$ cat src/rtl/exu_oitf_if.sv
// rtl/exu_oitf_if.sv - dispatch/retire port bundle of the outstanding instruction track FIFO.
interface exu_oitf_if #(
  parameter int ITAG_WIDTH  = 2,
  parameter int RFIDX_WIDTH = 5,
  parameter int PC_SIZE     = 32
);
  logic                   disp_oitf_ena;
  logic                   disp_oitf_ready;
  logic [ITAG_WIDTH-1:0]  disp_oitf_ptr;
  logic                   disp_oitf_rs1en;
  logic                   disp_oitf_rs2en;
  logic                   disp_oitf_rdwen;
  logic [RFIDX_WIDTH-1:0] disp_oitf_rs1idx;
  logic [RFIDX_WIDTH-1:0] disp_oitf_rs2idx;
  logic [RFIDX_WIDTH-1:0] disp_oitf_rdidx;
  logic [PC_SIZE-1:0]     disp_oitf_pc;
  logic                   oitfrd_match_disprs1;
  logic                   oitfrd_match_disprs2;
  logic                   oitfrd_match_disprd;
  logic                   ret_ena;
  logic [ITAG_WIDTH-1:0]  ret_ptr;
  logic                   ret_rdwen;
  logic [RFIDX_WIDTH-1:0] ret_rdidx;
  logic [PC_SIZE-1:0]     ret_pc;
  logic                   oitf_empty;
  logic                   oitf_err;

  modport master (
    output disp_oitf_ena, disp_oitf_rs1en, disp_oitf_rs2en, disp_oitf_rdwen,
           disp_oitf_rs1idx, disp_oitf_rs2idx, disp_oitf_rdidx, disp_oitf_pc, ret_ena,
    input  disp_oitf_ready, disp_oitf_ptr, oitfrd_match_disprs1, oitfrd_match_disprs2,
           oitfrd_match_disprd, ret_ptr, ret_rdwen, ret_rdidx, ret_pc, oitf_empty, oitf_err
  );

  modport slave (
    input  disp_oitf_ena, disp_oitf_rs1en, disp_oitf_rs2en, disp_oitf_rdwen,
           disp_oitf_rs1idx, disp_oitf_rs2idx, disp_oitf_rdidx, disp_oitf_pc, ret_ena,
    output disp_oitf_ready, disp_oitf_ptr, oitfrd_match_disprs1, oitfrd_match_disprs2,
           oitfrd_match_disprd, ret_ptr, ret_rdwen, ret_rdidx, ret_pc, oitf_empty, oitf_err
  );
endinterface

$ cat src/rtl/exu_oitf.sv
// rtl/exu_oitf.sv - in-order scoreboard of outstanding long-pipe instructions with RAW/WAW hazard match.
module exu_oitf #(
  parameter int DEPTH       = 4,
  parameter int ITAG_WIDTH  = 2,
  parameter int RFIDX_WIDTH = 5,
  parameter int PC_SIZE     = 32
) (
  input logic       clk,
  input logic       rst,
  exu_oitf_if.slave oitf
);
  logic [ITAG_WIDTH-1:0]  alloc_ptr;
  logic [ITAG_WIDTH-1:0]  ret_ptr;
  logic                   alloc_flg;
  logic                   ret_flg;
  logic [DEPTH-1:0]       valid;
  logic [DEPTH-1:0]       ent_rdwen;
  logic [RFIDX_WIDTH-1:0] ent_rdidx [DEPTH];
  logic [PC_SIZE-1:0]     ent_pc    [DEPTH];
  logic                   err;

  logic empty, full;
  logic alloc_fire, ret_fire, alloc_bad, ret_bad;
  logic hit_rs1, hit_rs2, hit_rd;

  // Wrap flags disambiguate the equal-pointer case into empty vs. full.
  assign empty = (alloc_ptr == ret_ptr) && (alloc_flg == ret_flg);
  assign full  = (alloc_ptr == ret_ptr) && (alloc_flg != ret_flg);

  assign alloc_fire = oitf.disp_oitf_ena & ~full;
  assign ret_fire   = oitf.ret_ena & ~empty;
  assign alloc_bad  = oitf.disp_oitf_ena & full;
  assign ret_bad    = oitf.ret_ena & empty;

  always_ff @(posedge clk) begin
    if (rst) begin
      alloc_ptr <= '0;
      ret_ptr   <= '0;
      alloc_flg <= 1'b0;
      ret_flg   <= 1'b0;
      valid     <= '0;
      ent_rdwen <= '0;
      err       <= 1'b0;
      for (int i = 0; i < DEPTH; i++) begin
        ent_rdidx[i] <= '0;
        ent_pc[i]    <= '0;
      end
    end else begin
      if (alloc_fire) begin
        valid[alloc_ptr]     <= 1'b1;
        ent_rdwen[alloc_ptr] <= oitf.disp_oitf_rdwen;
        ent_rdidx[alloc_ptr] <= oitf.disp_oitf_rdidx;
        ent_pc[alloc_ptr]    <= oitf.disp_oitf_pc;
        if (alloc_ptr == ITAG_WIDTH'(DEPTH - 1)) begin
          alloc_ptr <= '0;
          alloc_flg <= ~alloc_flg;
        end else begin
          alloc_ptr <= alloc_ptr + 1'b1;
        end
      end
      // Alloc and retire never target the same slot: that needs equal pointers, i.e. full or empty.
      if (ret_fire) begin
        valid[ret_ptr] <= 1'b0;
        if (ret_ptr == ITAG_WIDTH'(DEPTH - 1)) begin
          ret_ptr <= '0;
          ret_flg <= ~ret_flg;
        end else begin
          ret_ptr <= ret_ptr + 1'b1;
        end
      end
      if (alloc_bad | ret_bad) begin
        err <= 1'b1;
      end
    end
  end

  always_comb begin
    hit_rs1 = 1'b0;
    hit_rs2 = 1'b0;
    hit_rd  = 1'b0;
    for (int i = 0; i < DEPTH; i++) begin
      if (valid[i] && ent_rdwen[i]) begin
        if (ent_rdidx[i] == oitf.disp_oitf_rs1idx) hit_rs1 = 1'b1;
        if (ent_rdidx[i] == oitf.disp_oitf_rs2idx) hit_rs2 = 1'b1;
        if (ent_rdidx[i] == oitf.disp_oitf_rdidx)  hit_rd  = 1'b1;
      end
    end
  end

  // x0 is hardwired, so a dependency through it is never a hazard.
  assign oitf.oitfrd_match_disprs1 = oitf.disp_oitf_rs1en && (oitf.disp_oitf_rs1idx != '0) && hit_rs1;
  assign oitf.oitfrd_match_disprs2 = oitf.disp_oitf_rs2en && (oitf.disp_oitf_rs2idx != '0) && hit_rs2;
  assign oitf.oitfrd_match_disprd  = oitf.disp_oitf_rdwen && (oitf.disp_oitf_rdidx  != '0) && hit_rd;

  assign oitf.disp_oitf_ready = ~full;
  assign oitf.disp_oitf_ptr   = alloc_ptr;
  assign oitf.ret_ptr         = ret_ptr;
  assign oitf.ret_rdwen       = ent_rdwen[ret_ptr];
  assign oitf.ret_rdidx       = ent_rdidx[ret_ptr];
  assign oitf.ret_pc          = ent_pc[ret_ptr];
  assign oitf.oitf_empty      = empty;
  assign oitf.oitf_err        = err;
endmodule
$ cat src/flat_wrapper.sv
// flat-port wrapper written by rule: the top's interface ports become plain ports
module exu_oitf_flat 
#(
  parameter int DEPTH       = 4,
  parameter int ITAG_WIDTH  = 2,
  parameter int RFIDX_WIDTH = 5,
  parameter int PC_SIZE     = 32
)
  (clk, rst, oitf_disp_oitf_ena, oitf_disp_oitf_rs1en, oitf_disp_oitf_rs2en, oitf_disp_oitf_rdwen, oitf_disp_oitf_rs1idx, oitf_disp_oitf_rs2idx, oitf_disp_oitf_rdidx, oitf_disp_oitf_pc, oitf_ret_ena, oitf_disp_oitf_ready, oitf_disp_oitf_ptr, oitf_oitfrd_match_disprs1, oitf_oitfrd_match_disprs2, oitf_oitfrd_match_disprd, oitf_ret_ptr, oitf_ret_rdwen, oitf_ret_rdidx, oitf_ret_pc, oitf_oitf_empty, oitf_oitf_err);
  exu_oitf_if #(.ITAG_WIDTH(ITAG_WIDTH), .RFIDX_WIDTH(RFIDX_WIDTH), .PC_SIZE(PC_SIZE)) oitf_i ();
  input logic clk;
  input logic rst;
  input wire logic [$bits(oitf_i.disp_oitf_ena)-1:0] oitf_disp_oitf_ena;
  input wire logic [$bits(oitf_i.disp_oitf_rs1en)-1:0] oitf_disp_oitf_rs1en;
  input wire logic [$bits(oitf_i.disp_oitf_rs2en)-1:0] oitf_disp_oitf_rs2en;
  input wire logic [$bits(oitf_i.disp_oitf_rdwen)-1:0] oitf_disp_oitf_rdwen;
  input wire logic [$bits(oitf_i.disp_oitf_rs1idx)-1:0] oitf_disp_oitf_rs1idx;
  input wire logic [$bits(oitf_i.disp_oitf_rs2idx)-1:0] oitf_disp_oitf_rs2idx;
  input wire logic [$bits(oitf_i.disp_oitf_rdidx)-1:0] oitf_disp_oitf_rdidx;
  input wire logic [$bits(oitf_i.disp_oitf_pc)-1:0] oitf_disp_oitf_pc;
  input wire logic [$bits(oitf_i.ret_ena)-1:0] oitf_ret_ena;
  output wire logic [$bits(oitf_i.disp_oitf_ready)-1:0] oitf_disp_oitf_ready;
  output wire logic [$bits(oitf_i.disp_oitf_ptr)-1:0] oitf_disp_oitf_ptr;
  output wire logic [$bits(oitf_i.oitfrd_match_disprs1)-1:0] oitf_oitfrd_match_disprs1;
  output wire logic [$bits(oitf_i.oitfrd_match_disprs2)-1:0] oitf_oitfrd_match_disprs2;
  output wire logic [$bits(oitf_i.oitfrd_match_disprd)-1:0] oitf_oitfrd_match_disprd;
  output wire logic [$bits(oitf_i.ret_ptr)-1:0] oitf_ret_ptr;
  output wire logic [$bits(oitf_i.ret_rdwen)-1:0] oitf_ret_rdwen;
  output wire logic [$bits(oitf_i.ret_rdidx)-1:0] oitf_ret_rdidx;
  output wire logic [$bits(oitf_i.ret_pc)-1:0] oitf_ret_pc;
  output wire logic [$bits(oitf_i.oitf_empty)-1:0] oitf_oitf_empty;
  output wire logic [$bits(oitf_i.oitf_err)-1:0] oitf_oitf_err;
  assign oitf_i.disp_oitf_ena = oitf_disp_oitf_ena;
  assign oitf_i.disp_oitf_rs1en = oitf_disp_oitf_rs1en;
  assign oitf_i.disp_oitf_rs2en = oitf_disp_oitf_rs2en;
  assign oitf_i.disp_oitf_rdwen = oitf_disp_oitf_rdwen;
  assign oitf_i.disp_oitf_rs1idx = oitf_disp_oitf_rs1idx;
  assign oitf_i.disp_oitf_rs2idx = oitf_disp_oitf_rs2idx;
  assign oitf_i.disp_oitf_rdidx = oitf_disp_oitf_rdidx;
  assign oitf_i.disp_oitf_pc = oitf_disp_oitf_pc;
  assign oitf_i.ret_ena = oitf_ret_ena;
  assign oitf_disp_oitf_ready = oitf_i.disp_oitf_ready;
  assign oitf_disp_oitf_ptr = oitf_i.disp_oitf_ptr;
  assign oitf_oitfrd_match_disprs1 = oitf_i.oitfrd_match_disprs1;
  assign oitf_oitfrd_match_disprs2 = oitf_i.oitfrd_match_disprs2;
  assign oitf_oitfrd_match_disprd = oitf_i.oitfrd_match_disprd;
  assign oitf_ret_ptr = oitf_i.ret_ptr;
  assign oitf_ret_rdwen = oitf_i.ret_rdwen;
  assign oitf_ret_rdidx = oitf_i.ret_rdidx;
  assign oitf_ret_pc = oitf_i.ret_pc;
  assign oitf_oitf_empty = oitf_i.oitf_empty;
  assign oitf_oitf_err = oitf_i.oitf_err;
  exu_oitf #(.DEPTH(DEPTH), .ITAG_WIDTH(ITAG_WIDTH), .RFIDX_WIDTH(RFIDX_WIDTH), .PC_SIZE(PC_SIZE)) u_core (.clk(clk), .rst(rst), .oitf(oitf_i));
endmodule
$ cat config.mk
export PLATFORM = ihp-sg13g2
export DESIGN_NAME = exu_oitf_flat
export DESIGN_NICKNAME = d
export VERILOG_FILES = /design/src/rtl/exu_oitf_if.sv /design/src/rtl/exu_oitf.sv /design/src/flat_wrapper.sv
export SDC_FILE = /design/constraint.sdc
export NUM_CORES = 1
export LEC_CHECK = 0
export ABC_AREA = 1
export BUFFER_PORTS_ARGS = -buffer_cell sg13g2_buf_2
export CORE_ASPECT_RATIO = 1.2
export CORE_MARGIN = 20
export CORE_UTILIZATION = 57
export CTS_BUF_LIST = sg13g2_buf_8
export CTS_CLUSTER_DIAMETER = 50
export DETAILED_ROUTE_END_ITERATION = 10
export PLACE_DENSITY = 0.79
export SLEW_MARGIN = 20
export SYNTH_ARGS = -nofsm -noshare
export SYNTH_HDL_FRONTEND = slang
export SYNTH_SLANG_ARGS = --single-unit
$ cat constraint.sdc
create_clock -name clk -period 1.6 [get_ports clk]
set_input_delay 0.32 -clock clk [delete_from_list [all_inputs] [get_ports clk]]
set_output_delay 0.32 -clock clk [all_outputs]
set_load 0.05 [all_outputs]
==> results of run 1 <==
-- layout make-up --
type / instances / area, um^2 / share of cell area [%]
clock inverter: 5 / 27.2 / 0.131
multi-input combinational: 867 / 7580 / 36.4
timing repair buffer: 258 / 2510 / 12.0
tie: 165 / 1200 / 5.75
clock buffer: 49 / 1160 / 5.55
inverter: 40 / 230 / 1.11
sequential: 165 / 8110 / 39.0
-- worst min-delay path by stage --
stage	from	slack [ns]	to	cells past startpoint
after floorplan	u_core.valid[1]	0.27	u_core.valid[1]	2
after global placement	u_core.valid[3]	0.28	u_core.valid[3]	2
after detailed placement	u_core.valid[1]	0.28	u_core.valid[1]	2
after CTS	oitf_disp_oitf_pc[19]	0.18	u_core.ent_pc[2][19]	3
after global routing	oitf_disp_oitf_pc[20]	0.16	u_core.ent_pc[2][20]	3
final	oitf_disp_oitf_pc[19]	0.20	u_core.ent_pc[2][19]	3
-- sequential cells by signal, indices dropped and copies added, names as in the netlist, named ones only --
signal                     cells
u_core.ent_rdwen               4
u_core.ent_pc                128
u_core.oitf.oitf_err           1
u_core.valid                   4
u_core.oitf.ret_ptr            2
u_core.ent_rdidx              20
u_core.alloc_flg               1
u_core.ret_flg                 1
u_core.oitf.disp_oitf_ptr      2
-- power by group through the flow --
stage	Sequential [uW]	Clock (uW)	Combinational [uW]
after floorplan	5950	0	1280
after global placement	5960	0	1880
after detailed placement	5970	0	1900
after CTS	5930	3490	1930
after global routing	5950	3680	2280
final	5940	3470	2110
-- worst min-delay path, delay by kind of cell --
family / cells / cell delay [ns]
buffers and inverters: 1 / 0.08
and+or+nand+nor: 2 / 0.08
-- cell families (layout without fill, tap and decap cells) --
kind of cell,count (synthesis),in the layout,synth area share [%]
flip-flops,165,165,46.7
buffers and inverters,167,352,9.58
AO/OA/AOI/OAI,141,141,7.78
XOR/XNOR,38,38,3.19
AND/OR/NAND/NOR,688,688,32.7
other,1,165,0.0419
-- cells in the final DEF (no fill, tap or decap), types with 8 or more instances in the layout --
cell type  instances
nand2_1          307
xor2_1            26
tiehi            165
o21ai_1           16
buf_4             16
dfrbpq_1         148
nand3_1          281
buf_8             66
nand2_2           23
a22oi_1           38
a21oi_1           87
nor2b_1            8
inv_1             40
xnor2_1           12
nor3_1            13
buf_1            112
buf_2            112
nor2_1            39
dfrbpq_2          17
-- repair_timing --
item / CTS / global route
pin swaps: 0 / 11
gates resized for setup: 17 / 69
endpoints found under the setup margin: 35 / 67
setup buffers: 0 / 11
hold buffers: 0 / 0
-- metal layers --
| metal | track usage (%) | share of wire (%) | vias to the layer above |
|---|---|---|---|
| Metal1 | - | - | 4655 |
| Metal2 | 29.0 | 54 | 4092 |
| Metal4 | 0.360 | 6.0 | 7 |
| Metal5 | 0 | 0.078 | - |
| Metal3 | 15.9 | 40 | 365 |
-- through the flow --
stage | cells | util (%)
final | 1549 | 70.7
after global routing | 1549 | 70.7
after global placement | 1484 | 65.2
after floorplan | 1364 | -
after CTS | 1538 | 69.4
after detailed placement | 1484 | 65.2
==> flow_metrics.env, run 1 <==
export IMPL_grt_pass1_vias=8999
export IMPL_cp_endpoint="oitf_ret_pc[31]"
export IMPL_postSynthAreaPerCell_um2=14.4
export IMPL_syn_area_mm2=0.0173
export IMPL_wl_um=38300
export IMPL_finalHoldViolCount=0
export IMPL_cts_tree="done"
export IMPL_cap_viol_max_count=0
export IMPL_combinationalPowerShare_pct=18.3
export IMPL_ys_types=24
export IMPL_power_density_mw_per_mm2=553
export IMPL_grt_antenna_before_repair=0
export IMPL_avgViaCountPerCell=5.89
export IMPL_n_fill_cell=1476
export IMPL_pre_cts_ws_ns=0.128
export IMPL_worst_pin_slew_ns=0.287
export IMPL_cts_max_level=5
export IMPL_ys_top_cells_by_count="nand2_1, nand3_1, dfrbpq_1"
export IMPL_switchingPower_uw=2720
export IMPL_vias=9119
export IMPL_die_area_mm2=0.0460
export IMPL_skew_ns=0.00796
export IMPL_dr_pass1_iters=5
export IMPL_clk_path_buf_depth=3
export IMPL_post_route_min_period_ns=1.54
export IMPL_cts_root_buf="buf_8"
export IMPL_worst_path_max_delay_cell="dfrbpq_1"
export IMPL_drc=0
export IMPL_critical_path_cell_chain="inv_1, buf_4, buf_4, a21oi_1, a22oi_1, buf_4"
export IMPL_die_y_um=231
export IMPL_critPathArrivalTime_ns=1.22
export IMPL_rsz0062_at_grt="yes"
export IMPL_crit_buf_inv=4
export IMPL_synthCells=1200
export IMPL_nNetsFinal=1600
export IMPL_yosysSeqAreaShare_pct=46.7
export IMPL_p_clk_share_pct=30.1
export IMPL_cts_sinks=165
export IMPL_n_tap_cell=0
export IMPL_r2r_start="u_core.oitf.disp_oitf_ptr[1]"
export IMPL_worstPathRequired_ns=1.28
export IMPL_ir_drop_mv=16.3
export IMPL_fin_tns_setup_ns=0
export IMPL_reg2reg_slack_ns=0.14
export IMPL_violations="fanout limit"
export IMPL_diodes=0
export IMPL_drt_first_iter_violations=611
export IMPL_avgRoutedWirePerCell_um=24.7
export IMPL_ant_nets=0
export IMPL_grt_ovfl_total=0
export IMPL_cp_depth=6
export IMPL_worst_setup_path_type="reg2out"
export IMPL_power_total_uw=11500
export IMPL_drv_fanout=1
export IMPL_area_growth_pct=20.2
export IMPL_start_kind="flop"
export IMPL_power_leakage_uw=0.647
export IMPL_endpoint_kind="primary output"
export IMPL_initial_core_util_pct=58.8
export IMPL_hold_path_class="in2reg"
export IMPL_relSlewSlack_pct=88.5
export IMPL_metal4RoutedLength_um=2290
export IMPL_place_gp_congestion=0.518
export IMPL_slew_viol_final=0
export IMPL_status="finished with violations"
export IMPL_ys_warnings_count=1
export IMPL_drive_gt1_share_pct=15.8
export IMPL_setup_violations=0
export IMPL_intPower_uw=8800
export IMPL_grt_usage_pct=11.0
export IMPL_cpPeakStageDelay_ns=0.19
export IMPL_final_setup_worst_slack_ns=0.0555
export IMPL_io_buffers=101
export IMPL_yosysMostFrequentCell="nand2_1"
export IMPL_yosys_area_top_type_share_pct=46.7
export IMPL_clkTransAtPathRegs_ns=0.03
export IMPL_synth_top_flop_cell="dfrbpq_1"
export IMPL_dp_hpwl_um=29000
export IMPL_ys_ff_latch=165
export IMPL_power_switching_fraction_pct=23.6
export IMPL_cts_buffers=49
export IMPL_cpLargestDelayFamily="buffers and inverters"
export IMPL_rr_endpoint="u_core.ent_pc[2][15]"
export IMPL_post_route_cell_area_mm2=0.0208
export IMPL_synth_area_leaders="dfrbpq_1, nand3_1, nand2_1, a21oi_1, buf_1"
export IMPL_reg2regPathDepth=7
export IMPL_path_common_cell="buf_4"
export IMPL_ioPinCount=102
export IMPL_synth_top_area_cell="dfrbpq_1"
export IMPL_clock_latency_ns=0.31
export IMPL_fmax_mhz=647
export IMPL_die_w_um=199
export IMPL_cp_max_fo=8
export IMPL_grt_pass1_wl_um=59600
export IMPL_grt_max_degree=17
export IMPL_placedInstanceArea_mm2=0.0192
export IMPL_core_mm2=0.0294
export IMPL_fin_crit_sh_pct=96.5
export IMPL_wl_metal2_um=20700
export IMPL_hold_slack_ns=0.195
export IMPL_rows=49
export IMPL_seqPwrFrac_pct=51.5
export IMPL_wl_metal3_um=15200
No activity file was read; power rests on OpenSTA's default activity.
==> run 2: changes to the inputs <==
--- a/config.mk
+++ b/config.mk
@@ -5,15 +5,14 @@
 export SDC_FILE = /design/constraint.sdc
 export NUM_CORES = 1
 export LEC_CHECK = 0
-export ABC_AREA = 1
 export BUFFER_PORTS_ARGS = -buffer_cell sg13g2_buf_2
 export CORE_ASPECT_RATIO = 1.2
 export CORE_MARGIN = 20
-export CORE_UTILIZATION = 57
+export CORE_UTILIZATION = 60
 export CTS_BUF_LIST = sg13g2_buf_8
 export CTS_CLUSTER_DIAMETER = 50
 export DETAILED_ROUTE_END_ITERATION = 10
-export PLACE_DENSITY = 0.79
+export PLACE_DENSITY = 0.83
 export SLEW_MARGIN = 20
 export SYNTH_ARGS = -nofsm -noshare
 export SYNTH_HDL_FRONTEND = slang
==> flow_metrics.env, run 2 <==
export IMPL_status="finished with violations"
export IMPL_violations="fanout limit"
export IMPL_synth_area_leaders="dfrbpq_1, mux4_1, o21ai_1, nand3_1, xor2_1"
export IMPL_postSynthAreaPerCell_um2=18.6
export IMPL_worst_setup_path_type="reg2out"
export IMPL_start_kind="flop"
export IMPL_fin_tns_setup_ns=0
export IMPL_grt_usage_pct=11.2
export IMPL_synthCells=896
export IMPL_syn_area_mm2=0.0167
export IMPL_avgRoutedWirePerCell_um=29.5
export IMPL_yosysSeqAreaShare_pct=48.4
export IMPL_place_gp_congestion=0.512
export IMPL_multi_input_area_mm2=0.00722
export IMPL_ioPinCount=102
export IMPL_endpoint_kind="primary output"
export IMPL_clock_latency_ns=0.31
export IMPL_layout_common_cells="tiehi, dfrbpq_1, buf_1"
export IMPL_ys_warnings_count=1
export IMPL_n_tap_cell=0
export IMPL_slew_viol_final=0
export IMPL_drc=0
export IMPL_cts_max_level=5
export IMPL_drv_fanout=1
export IMPL_die_area_mm2=0.0429
export IMPL_initial_core_util_pct=61.8
export IMPL_nNetsFinal=1279
export IMPL_largest_reg_flops=128
export IMPL_power_density_mw_per_mm2=529
export IMPL_ys_top_cells_by_count="dfrbpq_1, o21ai_1, nand3_1"
export IMPL_cts_tree="done"
export IMPL_n_fill_cell=1175
export IMPL_grt_pass1_wl_um=54700
export IMPL_cap_viol_max_count=0
export IMPL_clkTransAtPathRegs_ns=0.03
export IMPL_synth_top_area_cell="dfrbpq_1"
export IMPL_synth_top_flop_cell="dfrbpq_1"
export IMPL_power_total_uw=10700
export IMPL_instances_no_fill=1228
export IMPL_cts_root_buf="buf_8"
export IMPL_grt_antenna_before_repair=0
export IMPL_ant_nets=0
export IMPL_drt_first_iter_violations=553
export IMPL_relSlewSlack_pct=88.8
export IMPL_clk_path_buf_depth=3
export IMPL_fmax_mhz=645
export IMPL_yosys_area_top_type_share_pct=48.4
export IMPL_cts_buffers=49
export IMPL_core_mm2=0.0270
export IMPL_dr_pass1_iters=5
export IMPL_grt_pass1_vias=7733
export IMPL_grt_max_degree=17
export IMPL_setup_violations=0
export IMPL_ctsHoldBuffers=0
export IMPL_rows=47
export IMPL_critPathArrivalTime_ns=1.23
export IMPL_yosysMostFrequentCell="dfrbpq_1"
export IMPL_cts_sinks=165
export IMPL_drive_gt1_share_pct=16.7
export IMPL_avgViaCountPerCell=6.37
export IMPL_diodes=0
export IMPL_die_w_um=192
export IMPL_regMostFlops="u_core.ent_pc"
export IMPL_post_route_min_period_ns=1.55
export IMPL_fin_crit_sh_pct=96.9
export IMPL_hold_path_class="in2reg"
export IMPL_worstPathRequired_ns=1.28
export IMPL_reg_top3="u_core.ent_pc (128), u_core.ent_rdidx (20)"
export IMPL_seqCellArea_mm2=0.00811
export IMPL_io_buffers=101
export IMPL_skew_ns=0.00573
export IMPL_wl_um=36300
export IMPL_power_leakage_uw=0.549
export IMPL_grt_ovfl_total=0
export IMPL_dp_hpwl_um=27000
export IMPL_cp_max_fo=6
export IMPL_worst_pin_slew_ns=0.280
export IMPL_post_place_cells=1169
export IMPL_die_y_um=223
export IMPL_finish_utilization_pct=74.6
export IMPL_final_common_cell="tiehi"
export IMPL_ir_drop_mv=5.95
export IMPL_finalHoldViolCount=0
export IMPL_vias=7824
export IMPL_ys_ff_latch=165
export IMPL_ys_types=34
export IMPL_area_growth_pct=20.7
-- run 2: cell type report --
class / instances / area share [%]
Inverter: 44 / 1.25
Timing Repair Buffer: 237 / 10.9
Tie cell: 165 / 5.94
Clock inverter: 5 / 0.135
Multi-Input combinational cell: 563 / 35.8
Clock buffer: 49 / 5.73
Sequential cell: 165 / 40.2
-- run 2: critical path: stages, from the launching register on --
cell      delay (ns)
dfrbpq_2        0.27
buf_8           0.13
buf_1           0.11
mux4_1          0.26
buf_2           0.15
-- run 2: what timing repair did --
item | in CTS | in global routing
setup buffers | 1 | 4
pin swaps | 0 | 1
gates cloned | 0 | 0
setup endpoints to repair | 38 | 35
resized for setup | 10 | 36
-- run 2: kinds of logic after synthesis --
kind of cell,share of synthesized area (%)
other,0.0434
and+or+nand+nor,13.5
AOI/OAI and AO/OA,14.1
xor gates and xnor gates,5.56
buffers and inverters,8.71
DFF,48.4
muxes,9.64
-- run 2: worst paths after layout --
| path | start | end | slack (ns) | cells after the start |
|---|---|---|---|---|
| hold / removal | oitf_disp_oitf_pc[21] | u_core.ent_pc[1][21] | 0.20 | 3 |
| hold reg to reg | u_core.valid[3] | u_core.valid[3] | 0.30 | 2 |
| setup / recovery | flop | oitf_ret_pc[30] | 0.05 | 4 |
| setup reg to reg | u_core.ret_flg | u_core.ent_pc[1][10] | 0.13 | 7 |
-- run 2: metrics by stage --
stage,cell area (um^2),worst slack (ns),hold WS [ns]
finish,20200,0.0493,0.200
global route,20200,-0.0351,0.168
CTS,20000,0.00307,0.181
detailed placement,18700,0.161,0.290
global placement,18700,0.164,0.287
floorplan,17900,0.117,0.270
-- run 2: routing by layer --
| layer | global-route usage [%] | wire length [um] | vias to the layer above |
|---|---|---|---|
| Metal3 | 15.6 | 14200 | 300 |
| Metal2 | 30.4 | 19900 | 3661 |
| Metal4 | 0.653 | 2110 | 2 |
| Metal1 | - | - | 3861 |
| Metal5 | 0 | 33 | - |
-- run 2: report_power, final --
part	switching, uW	internal [uW]
clock	1250	2250
combinational	698	596
sequential	83.0	5800
==> run 3: changes to the inputs <==
--- a/config.mk
+++ b/config.mk
@@ -12,7 +12,10 @@
 export CTS_BUF_LIST = sg13g2_buf_8
 export CTS_CLUSTER_DIAMETER = 50
 export DETAILED_ROUTE_END_ITERATION = 10
+export MAX_ROUTING_LAYER = Metal4
 export PLACE_DENSITY = 0.83
+export RECOVER_POWER = 100
+export SETUP_SLACK_MARGIN = 0.02
 export SLEW_MARGIN = 20
 export SYNTH_ARGS = -nofsm -noshare
 export SYNTH_HDL_FRONTEND = slang
==> flow_metrics.env, run 3 (synthesized netlist as in run 2, its figures left out) <==
export IMPL_hold_path_class="in2reg"
export IMPL_layout_common_cells="tiehi, dfrbpq_1, buf_1"
export IMPL_post_route_min_period_ns=1.53
export IMPL_combinationalPowerShare_pct=12.0
export IMPL_wl_um=36100
export IMPL_slew_viol_final=0
export IMPL_regMostFlops="u_core.ent_pc"
export IMPL_n_tap_cell=0
export IMPL_avgRoutedWirePerCell_um=29.4
export IMPL_rsz0062_at_grt="yes"
export IMPL_hold_slack_ns=0.197
export IMPL_grt_usage_pct=15.6
export IMPL_vias=7825
export IMPL_power_density_mw_per_mm2=531
export IMPL_place_gp_congestion=0.635
export IMPL_io_buffers=101
export IMPL_drive_gt1_share_pct=15.5
export IMPL_finalHoldViolCount=0
export IMPL_initial_core_util_pct=61.8
export IMPL_cpLargestDelayFamily="buffers and inverters"
export IMPL_cts_sinks=165
export IMPL_core_mm2=0.0270
export IMPL_grt_max_degree=17
export IMPL_drc=0
export IMPL_fin_crit_sh_pct=95.6
export IMPL_endpoint_kind="primary output"
export IMPL_worst_pin_slew_ns=0.274
export IMPL_intPower_uw=8630
export IMPL_largest_reg_flops=128
export IMPL_ctsHoldBuffers=0
export IMPL_cp_max_fo=5
export IMPL_critical_path_cell_chain="buf_8, buf_1, mux4_1, buf_2"
export IMPL_drv_fanout=1
export IMPL_critPathArrivalTime_ns=1.21
export IMPL_grt_pass1_wl_um=55100
export IMPL_cts_buffers=49
export IMPL_relSlewSlack_pct=89.1
export IMPL_power_switching_fraction_pct=19.1
export IMPL_setup_violations=0
export IMPL_worst_setup_path_type="reg2out"
export IMPL_cap_viol_max_count=0
export IMPL_status="finished with violations"
export IMPL_switchingPower_uw=2040
export IMPL_start_kind="flop"
export IMPL_clock_latency_ns=0.31
export IMPL_grt_ovfl_total=0
export IMPL_die_w_um=192
export IMPL_final_common_cell="tiehi"
export IMPL_crit_buf_inv=3
export IMPL_power_leakage_uw=0.552
export IMPL_drt_first_iter_violations=545
export IMPL_dr_pass1_iters=5
export IMPL_hold_path_cell_count=3
export IMPL_ant_nets=0
export IMPL_area_growth_pct=20.2
export IMPL_reg2reg_slack_ns=0.12
export IMPL_diodes=0
export IMPL_cpPeakStageDelay_ns=0.26
export IMPL_fmax_mhz=654
export IMPL_skew_ns=0.00613
export IMPL_cts_max_level=5
export IMPL_clk_path_buf_depth=3
export IMPL_grt_antenna_before_repair=0
export IMPL_post_place_cells=1169
export IMPL_instances_no_fill=1228
export IMPL_avgViaCountPerCell=6.37
export IMPL_worstPathRequired_ns=1.28
export IMPL_power_total_uw=10700
export IMPL_worst_path_max_delay_cell="dfrbpq_2"
export IMPL_reg_top3="u_core.ent_pc (128), u_core.ent_rdidx (20)"
export IMPL_die_area_mm2=0.0429
export IMPL_ir_drop_mv=6.09
export IMPL_reg2regPathDepth=7
export IMPL_violations="fanout limit"
export IMPL_rows=47
export IMPL_cts_tree="done"
export IMPL_die_y_um=223
export IMPL_p_clk_share_pct=32.9
export IMPL_seqPwrFrac_pct=55.1
export IMPL_nNetsFinal=1279
export IMPL_cts_root_buf="buf_8"
export IMPL_dp_hpwl_um=27000
export IMPL_ioPinCount=102
export IMPL_clkTransAtPathRegs_ns=0.03
export IMPL_grt_pass1_vias=7765
export IMPL_cp_depth=4
run 3: cell types whose count changed in the layout (fill, tap and decap cells not counted):
cell / change
nor2_2: -1
dfrbpq_2: +3
nor2_1: +1
dfrbpq_1: -3
buf_2: -6
buf_8: -1
nand2_2: -2
buf_4: -8
nand2_1: +2
buf_1: +15
run 3: final timing paths:
path                              start              endpoint
setup reg to reg         u_core.ret_flg   u_core.ent_pc[1][6]
hold reg to reg    u_core.ent_pc[1][23]  u_core.ent_pc[1][23]
setup / recovery                   flop       oitf_ret_pc[30]
hold / removal    oitf_disp_oitf_pc[21]  u_core.ent_pc[1][21]
run 3: layout make-up:
cell class              instances  area [um^2]
repair buffers                237         2120
clock inverters                 5         27.2
multi-input cells             563         7210
flip-flops and latches        165         8120
tie cells                     165         1200
clock buffers                  49         1160
fillers                      1184         6950
inverters                      44          252
run 3: power groups by stage:
| stage | Combinational, uW | Sequential, uW | Clock (uW) |
|---|---|---|---|
| 5_1_grt | 1360 | 5890 | 3700 |
| 3_5_place_dp | 1250 | 5920 | 0 |
| 4_1_cts | 1260 | 5870 | 3510 |
| 3_3_place_gp | 1230 | 5920 | 0 |
| 6_report | 1280 | 5880 | 3500 |
| 2_1_floorplan | 955 | 5890 | 0 |
run 3: worst min-delay path, cell delays in order:
cell and delay [ns]:
buf_2 0.08, nand3_1 0.04, o21ai_1 0.04
run 3: routing by layer:
metal	wire length (um)	GRT usage, %
Metal2	19500	30.4
Metal3	14400	15.6
Metal5	0	-
Metal4	2220	0.684
run 3: repair_timing:
item / in CTS / in global routing
pin swaps: 0 / 1
setup endpoints to repair: 41 / 26
setup buffers: 2 / 3
cloned: 0 / 0
gates resized for setup: 15 / 31
endpoints found under the hold margin: 0 / 0
run 3: through the flow:
| stage | TNS [ns] | worst slack [ns] | utilization [%] | instance area (um^2) |
|---|---|---|---|---|
| final | 0 | 0.0710 | 74.3 | 20100 |
| after global routing | -0.0431 | -0.0366 | 74.3 | 20100 |
| after CTS | 0 | 0.0204 | 74.0 | 20000 |
| after detailed placement | 0 | 0.161 | 69.3 | 18700 |
| after global placement | 0 | 0.164 | 69.3 | 18700 |
| after floorplan | 0 | 0.117 | - | 17900 |
